<file path="src/rtl/mips_pkg.sv">
// mips_pkg
//   Constants shared by the multicycle MIPS datapath: register indices with
//   architectural meaning, datapath widths, and the write-counter width.
//   Both the register file and the destination-register mux import these
//   so that $zero, $sp and $ra are never written as bare numbers.
package mips_pkg;

    localparam int WORD_W    = 32;
    localparam int REG_IDX_W = 5;
    localparam int CNT_W     = 16;

    localparam logic [REG_IDX_W-1:0] REG_ZERO = 5'd0;
    localparam logic [REG_IDX_W-1:0] REG_SP   = 5'd29;
    localparam logic [REG_IDX_W-1:0] REG_RA   = 5'd31;

    localparam logic [CNT_W-1:0] CNT_MAX = '1;

    // A write only changes architectural state when enabled and not aimed
    // at $zero.
    function automatic logic is_commit(input logic                 wr_en,
                                       input logic [REG_IDX_W-1:0] idx);
        return wr_en && (idx != REG_ZERO);
    endfunction

endpackage

</file>
<file path="src/rtl/reg_bank_guard.sv">
// reg_bank_guard
//   Bookkeeping that sits beside the register array:
//   - sticky stack-guard flag, set by any committed $sp write whose data is
//     below STACK_LIMIT (unsigned), cleared only by reset;
//   - saturating count of committed writes.
// Ports:
//   clk         in   rising-edge clock
//   reset       in   asynchronous, active-high
//   commit_i    in   a write to a non-zero index happens on this edge
//   idx_i       in   index being written
//   data_i      in   data being written
//   sp_guard_o  out  sticky stack-guard flag
//   wr_count_o  out  committed-write count, holds at all-ones
module reg_bank_guard
    import mips_pkg::*;
#(
    parameter logic [WORD_W-1:0] STACK_LIMIT = 32'd0
) (
    input  logic                 clk,
    input  logic                 reset,
    input  logic                 commit_i,
    input  logic [REG_IDX_W-1:0] idx_i,
    input  logic [WORD_W-1:0]    data_i,
    output logic                 sp_guard_o,
    output logic [CNT_W-1:0]     wr_count_o
);

    logic             sp_guard_q, sp_guard_d;
    logic [CNT_W-1:0] wr_count_q, wr_count_d;

    always_comb begin
        sp_guard_d = sp_guard_q;
        wr_count_d = wr_count_q;
        if (commit_i && (idx_i == REG_SP) && (data_i < STACK_LIMIT)) begin
            sp_guard_d = 1'b1;
        end
        if (commit_i && (wr_count_q != CNT_MAX)) begin
            wr_count_d = wr_count_q + 1'b1;
        end
    end

    always_ff @(posedge clk or posedge reset) begin
        if (reset) begin
            sp_guard_q <= 1'b0;
            wr_count_q <= '0;
        end else begin
            sp_guard_q <= sp_guard_d;
            wr_count_q <= wr_count_d;
        end
    end

    assign sp_guard_o = sp_guard_q;
    assign wr_count_o = wr_count_q;

endmodule

</file>
<file path="src/rtl/reg_bank.sv">
// reg_bank
//   General-purpose register file of the multicycle MIPS datapath.
//   31 stored 32-bit registers (indices 1..31); index 0 reads as zero and
//   ignores writes. Two combinational read ports with optional same-cycle
//   write bypass. Reset loads $sp with SP_RESET and everything else with 0.
// Parameters:
//   SP_RESET     reset value of $sp
//   STACK_LIMIT  lowest legal $sp value for the stack guard
//   BYPASS       1: reads of the index being written return WriteData
// Ports:
//   clk, reset          rising-edge clock, async active-high reset
//   RegWrite            write enable
//   ReadReg1/ReadReg2   read indices (rs / rt)
//   WriteReg/WriteData  write index (from dest mux) and write-back data
//   ReadData1/ReadData2 read data
//   sp_guard            sticky $sp-below-limit flag
//   wr_count            committed writes since reset, saturating
module reg_bank
    import mips_pkg::*;
#(
    parameter logic [WORD_W-1:0] SP_RESET    = 32'd227,
    parameter logic [WORD_W-1:0] STACK_LIMIT = 32'd0,
    parameter bit                BYPASS      = 1'b1
) (
    input  logic                 clk,
    input  logic                 reset,
    input  logic                 RegWrite,
    input  logic [REG_IDX_W-1:0] ReadReg1,
    input  logic [REG_IDX_W-1:0] ReadReg2,
    input  logic [REG_IDX_W-1:0] WriteReg,
    input  logic [WORD_W-1:0]    WriteData,
    output logic [WORD_W-1:0]    ReadData1,
    output logic [WORD_W-1:0]    ReadData2,
    output logic                 sp_guard,
    output logic [CNT_W-1:0]     wr_count
);

    logic              commit;
    logic [WORD_W-1:0] regs_q [1:31];
    // Full 32-entry read view so both read muxes index in range; entry 0 is
    // the hardwired $zero.
    logic [WORD_W-1:0] rd_view [32];

    assign commit     = is_commit(RegWrite, WriteReg);
    assign rd_view[0] = '0;

    for (genvar g = 1; g < 32; g++) begin : g_reg
        localparam logic [REG_IDX_W-1:0] IDX     = REG_IDX_W'(g);
        localparam logic [WORD_W-1:0]    RST_VAL = (IDX == REG_SP) ? SP_RESET : '0;

        always_ff @(posedge clk or posedge reset) begin
            if (reset) begin
                regs_q[g] <= RST_VAL;
            end else if (commit && (WriteReg == IDX)) begin
                regs_q[g] <= WriteData;
            end
        end

        assign rd_view[g] = regs_q[g];
    end

    // A non-zero read index that matches an enabled write index sees the
    // incoming data when bypass is built in; $zero is never bypassed.
    always_comb begin
        ReadData1 = rd_view[ReadReg1];
        ReadData2 = rd_view[ReadReg2];
        if (BYPASS && commit && (ReadReg1 == WriteReg)) begin
            ReadData1 = WriteData;
        end
        if (BYPASS && commit && (ReadReg2 == WriteReg)) begin
            ReadData2 = WriteData;
        end
    end

    reg_bank_guard #(
        .STACK_LIMIT(STACK_LIMIT)
    ) u_guard (
        .clk        (clk),
        .reset      (reset),
        .commit_i   (commit),
        .idx_i      (WriteReg),
        .data_i     (WriteData),
        .sp_guard_o (sp_guard),
        .wr_count_o (wr_count)
    );

endmodule

</file>
<file path="config.mk">
export PLATFORM = asap7
export DESIGN_NAME = reg_bank
export DESIGN_NICKNAME = d
export VERILOG_FILES = /design/src/rtl/mips_pkg.sv /design/src/rtl/reg_bank_guard.sv /design/src/rtl/reg_bank.sv
export SDC_FILE = /design/constraint.sdc
export NUM_CORES = 2
export LEC_CHECK = 0
export CAP_MARGIN = 20
export CORE_ASPECT_RATIO = 1.5
export CORE_MARGIN = 1.2
export CORE_UTILIZATION = 54
export CORNER = TC
export DETAILED_ROUTE_END_ITERATION = 8
export DONT_BUFFER_PORTS = 1
export HOLD_SLACK_MARGIN = 8.0
export PLACE_DENSITY = 0.72
export SLEW_MARGIN = 25
export SYNTH_ARGS = -nofsm -noshare
export SYNTH_HDL_FRONTEND = slang
export SYNTH_SLANG_ARGS = --single-unit
</file>
<file path="constraint.sdc">
# times in ps, capacitances in fF
create_clock -name clk -period 6840 [get_ports clk]
set_input_delay 0 -clock clk [delete_from_list [all_inputs] [get_ports clk]]
set_output_delay 0 -clock clk [all_outputs]
set_load 1 [all_outputs]
</file>
# == Yosys cells after proc, flatten, opt, wreduce, memory -nomap -nowiden ==
# Index checks and enable logic that the tools add are counted.
# totals
n_memories,0
output_inout_bits,81
inputBits,50
rom_bits,0
reg_bits,1008
latch_bits,0
word_cells,115
ram_bits,0
# op_classes
n_shift,0
mux,8
n_mul,0
bitwise_logic,2
div,0
reduce_logical,36
add_sub_neg,1
order_cmp,2
eq_ne,34
# ops
op,n
32-bit binary-select mux with 5-bit select,2
32-bit 2-to-1 mux,6
"5-bit == test, second input constant",16
"5-bit by 4-bit == test with 1-bit output, second input constant",8
1-bit logical AND,35
"5-bit by 3-bit == test with 1-bit output, second input constant",4
"16-bit by 1-bit adder with 16-bit output, second input constant",1
"16-bit != test, second input constant",1
"6-bit >= comparator, second input constant",2
5-bit inverter with 6-bit output,2
"5-bit by 2-bit == test with 1-bit output, second input constant",2
5-bit == test,2
"5-bit by 1-bit == test with 1-bit output, second input constant",1
5-bit nonzero test,1

# == Longest topological paths before layout ==
# logic_depth
depth_word,5
mapped_depth,9

# == Cells and area by module ==
# A second synthesis with hierarchy kept.
# unflattened
cells_unflattened,7081
area_unflattened_um2,941.737
# by_module_without_submodules
mod,seq_area_each_um2,area_each_um2,instances,cells_each
reg_bank,376.047,928.382,1,6988
reg_bank_guard,6.065,13.355,1,93

# == Worst setup path before layout ==
# OpenSTA, ideal clock, no wires.
# synth_timing
path_type,register -> register
startpoint,"register u_guard.wr_count_q[1], in the netlist u_guard.wr_count_o[1]"
endpoint,"register u_guard.wr_count_q[12], in the netlist u_guard.wr_count_o[12]"
synth_period_minus_slack_ps,296.5
path_stages_with_launch,7
setup_time_ps,8.5
slack_ps,6543.5
t_required_ps,6831.5
t_arrival_ps,287.9
path_cell_list,DFFASRHQNx1 OR4x1 OR5x1 OAI21x1 OR3x1 OR3x1 XNOR2x2
# synth_via
elab_chain_cells,2
# synth_lines
item,line,text
start: declaration,reg_bank_guard.sv:29,"logic [CNT_W-1:0] wr_count_q, wr_count_d;"
start signal: assignment,reg_bank_guard.sv:48,wr_count_q <= wr_count_d;
"parallel branches: the longest is 2 deep, another holds 16-bit by 1-bit adder with 16-bit output",--,
# Several ways; the timed one is not identified.
# A chain may end at the register's enable or synchronous reset.

# == Final worst setup path ==
# layout_timing
startpoint,input port ReadReg1[0]
endpoint,output port ReadData1[15]
# layout_via
elab_chain_cells,5
# layout_lines
item,line,text
start: declaration,reg_bank.sv:28,"input logic [REG_IDX_W-1:0] ReadReg1,"
5-bit inverter with 6-bit output (not written as such),reg_bank.sv:65,ReadData1 = rd_view[ReadReg1];
32-bit binary-select mux with 5-bit select,reg_bank.sv:65,
32-bit 2-to-1 mux (not written as such) (2 in a row),reg_bank.sv:65,
32-bit 2-to-1 mux *,reg_bank.sv:67,if (BYPASS && commit && (ReadReg1 == WriteReg)) begin
end: declaration,reg_bank.sv:32,"output logic [WORD_W-1:0] ReadData1,"
# Every way passes the cells marked *; elsewhere a longest branch is shown, timed or not. The select of a mux whose other input is x is not followed.

==> results.yml <==
worst_setup_path:
  worstPathArrival_ps: 607
  worstSetupPathType: "in -> out"
  critPathMaxFanout: 141
  cp_top_family: "simple AND/OR/NAND/NOR gates"
  required_ps: 6840
  path_buf_inv: 2
  crit_path_end_kind: "primary output"
  crit_chain: "BUFx24, XNOR2x2, AND5x2, NAND2x1, BUFx3, AND2x2, AO32x1"
  r2r_slack_ps: 6512
  critPathSlowestCell: "AND5x2"
  cpPeakStageDelay_ps: 118
  start_kind: "primary input"
cts:
  numCtsBuffers: 54
  cts_tree: "done"
  h-tree-depth: 2
  postCtsSetupBuffers: 0
  cts_root_buf: "BUFx16f"
  clkTransAtPathRegs_ps: 17
  insertion_delay_ps: 98
  clockBufferDepth: 3
  clock-sinks: 1008
global_routing:
  grt_pass1_wl_mm: 42.3
  grt_util_all_layers_pct: 17.8
  grt_pass1_vias: 63930
  grt-ovfl-total: 0
  grt_max_degree: 261
sta:
  skew_ps: 9.24
  setup_violations: 0
  relSlewSlack_pct: -6.23
  drv_slew: 59
  setup_slack_ps: 6233
  max_freq_mhz: 1650
  hold_viol: 0
  rsz0062_at_grt: "no"
  worst_pin_slew_ps: 340
  finalCritPeriodShare_pct: 8.87
  tns_ps: 0
  fin_crit_ps: 607
finish:
  nNetsFinal: 7836
  n_antenna_cell: 0
  final_core_util_pct: 58.5
  area_delta_synth_final_pct: 7.33
  fillerInstances: 8965
  final_common_cell: "NAND2x1"
  layout_common_cells: "NAND2x1 (1333), OA21x2 (1104), DFFASRHQNx1 (1008), TIEHIx1 (1008), OA211x2 (750)"
  drive_gt1_share_pct: 34.2
synth:
  yosysWarnings: 1
  synth_cell_type_count: 32
  syn_avg_cell_area_sq_um: 0.132
  synth.cell_area_sq_um: 942
  synth-seq-cells: 1008
  ys_seq_area_share_pct: 40.6
  synthCells: 7108
power:
  vdd_drop_max_mv: 0.332
  p_leak_nw: 719
  p_per_area_nw_per_um2: 575
floorplan:
  dieArea_sq_um: 1950
  die_w_microns: 36.5
  ioPinCount: 131
  die_y_microns: 53.5
  row_count: 188
  core_sq_um: 1730
  start_util_pct: 54.5
routing:
  viasPerCell: 9.18
  wl_m4_mm: 5.26
  wl_m3_mm: 15.5
  wirelength_mm: 30.2
  dr.pass1.iters: 6
  remaining_drc_errors: 0
  ant_nets: 0
  m2Wirelength_mm: 8.22
  drt_iter0_drc: 2835
  num_vias: 76233
  wire_per_inst_microns: 3.63
placement:
  dp_hpwl_mm: 16.1
  routabilityCongestion: 0.596
  pre_cts_ws_ps: 6305
  io_buffers: 0
flow_run:
  drv_cap: 0
run_status:
  status: "finished, violations left"
  violations: "slew limit"
worst_hold_path:
  min_path_type: "in -> reg"
==> path summary, 6_finish.rpt <==
| path | startpoint | to | cells after the start |
|---|---|---|---|
| worst max register to register | u_guard.wr_count_o[1]$_DFFE_PP0P_ | u_guard.wr_count_o[12]$_DFFE_PP0P_ | 6 |
| max in group asynchronous | reset | rd_view[362]$_DFFE_PP0P_ | 12 |
| worst min-delay path | WriteData[8] | rd_view[72]$_DFFE_PP0P_ | 5 |
| worst min register to register | rd_view[918]$_DFFE_PP0P_ | rd_view[918]$_DFFE_PP0P_ | 2 |
| worst max-delay path | ReadReg1[0] | ReadData1[15] | 7 |
| min in group asynchronous | reset | rd_view[983]$_DFFE_PP0P_ | 7 |
==> metrics by stage <==
step	instances	power, mW	hold slack, ps	cell area [sq um]
floorplan	8115	0.413	10.7	986
global placement	7929	0.414	4.74	953
detailed placement	7939	0.416	4.77	956
CTS	8279	0.576	8.67	1000
global route	8301	0.593	19.6	1010
finish	8301	0.581	23.9	1010
==> cell usage after synthesis, drive strengths merged <==
master | instances | area (sq um)
AND2 | 226 | 19.8
AND3 | 3 | 0.262
AND4 | 4 | 0.408
AND5 | 2 | 0.408
AO21 | 697 | 61.0
AO221 | 64 | 9.33
AO32 | 64 | 7.46
AO33 | 64 | 9.33
AOI211 | 18 | 3.15
AOI22 | 64 | 9.33
BUF | 759 | 59.5
DFFASRHQN | 1008 | 382
INV | 551 | 24.1
NAND2 | 1337 | 117
NOR2 | 68 | 5.95
OA21 | 1104 | 113
OA211 | 750 | 87.5
OAI21 | 6 | 0.700
OR2 | 25 | 2.19
OR3 | 137 | 12.0
OR4 | 131 | 13.4
OR5 | 4 | 0.467
TIEHI | 1 | 0.0437
TIELO | 1 | 0.0437
XNOR2 | 20 | 3.21
==> layer usage <==
metal  track usage [%]  part of all wire [%]  vias up
M7                   0                0.0099        -
M5                4.17                   3.9       32
M2                37.4                    27    42321
M3                39.0                    51     8115
M6                   0                  0.14        6
M4                6.03                    17      819
M1                   -                     -    24940
==> registers in the layout, indices dropped and copies added, names as in the netlist <==
signal	count
rd_view	992
u_guard.wr_count_o	16
==> repair_timing <==
action	in CTS	in global routing
hold endpoints to repair	1437	0
endpoints found under the setup margin	0	0
hold buffers	240	0
gates resized for setup	0	0
==> report_power, final <==
group | total, mW | switching [mW] | leakage (nW) | internal [mW]
Combinational | 0.186 | 0.0823 | 484 | 0.103
Sequential | 0.239 | 0.0302 | 189 | 0.209
Clock | 0.155 | 0.0657 | 45.7 | 0.0897
==> area by class of cell <==
| cell class | count | area, sq um | area share [%] |
|---|---|---|---|
| Multi-Input combinational cell | 4788 | 476 | 47.1 |
| Sequential cell | 1008 | 382 | 37.8 |
| Tie cell | 1009 | 44.1 | 4.37 |
| Timing Repair Buffer | 374 | 41.5 | 4.10 |
| Clock buffer | 79 | 27.1 | 2.69 |
| Inverter | 551 | 24.3 | 2.41 |
| Tap cell | 471 | 13.7 | 1.36 |
| Clock inverter | 21 | 1.92 | 0.190 |
==> tightest hold or removal path, stage by stage <==
cell	delay [ps]
BUFx2	15
BUFx2	17
BUFx2	18
BUFx2	48
OA21x2	39
==> kinds of logic (layout without fill, tap and decap cells) <==
kind of cell           after synthesis  in the layout  share of synthesized area (%)
AO/OA/AOI/OAI                     2831           2831                           31.9
AND/OR/NAND/NOR                   1937           1937                           18.3
buffers and inverters             1310           1025                           8.89
flip-flops                        1008           1008                           40.6
XOR/XNOR                            20             20                          0.341
other                                2           1009                        0.00929
Note: power is estimated with default switching activity, not from simulation.
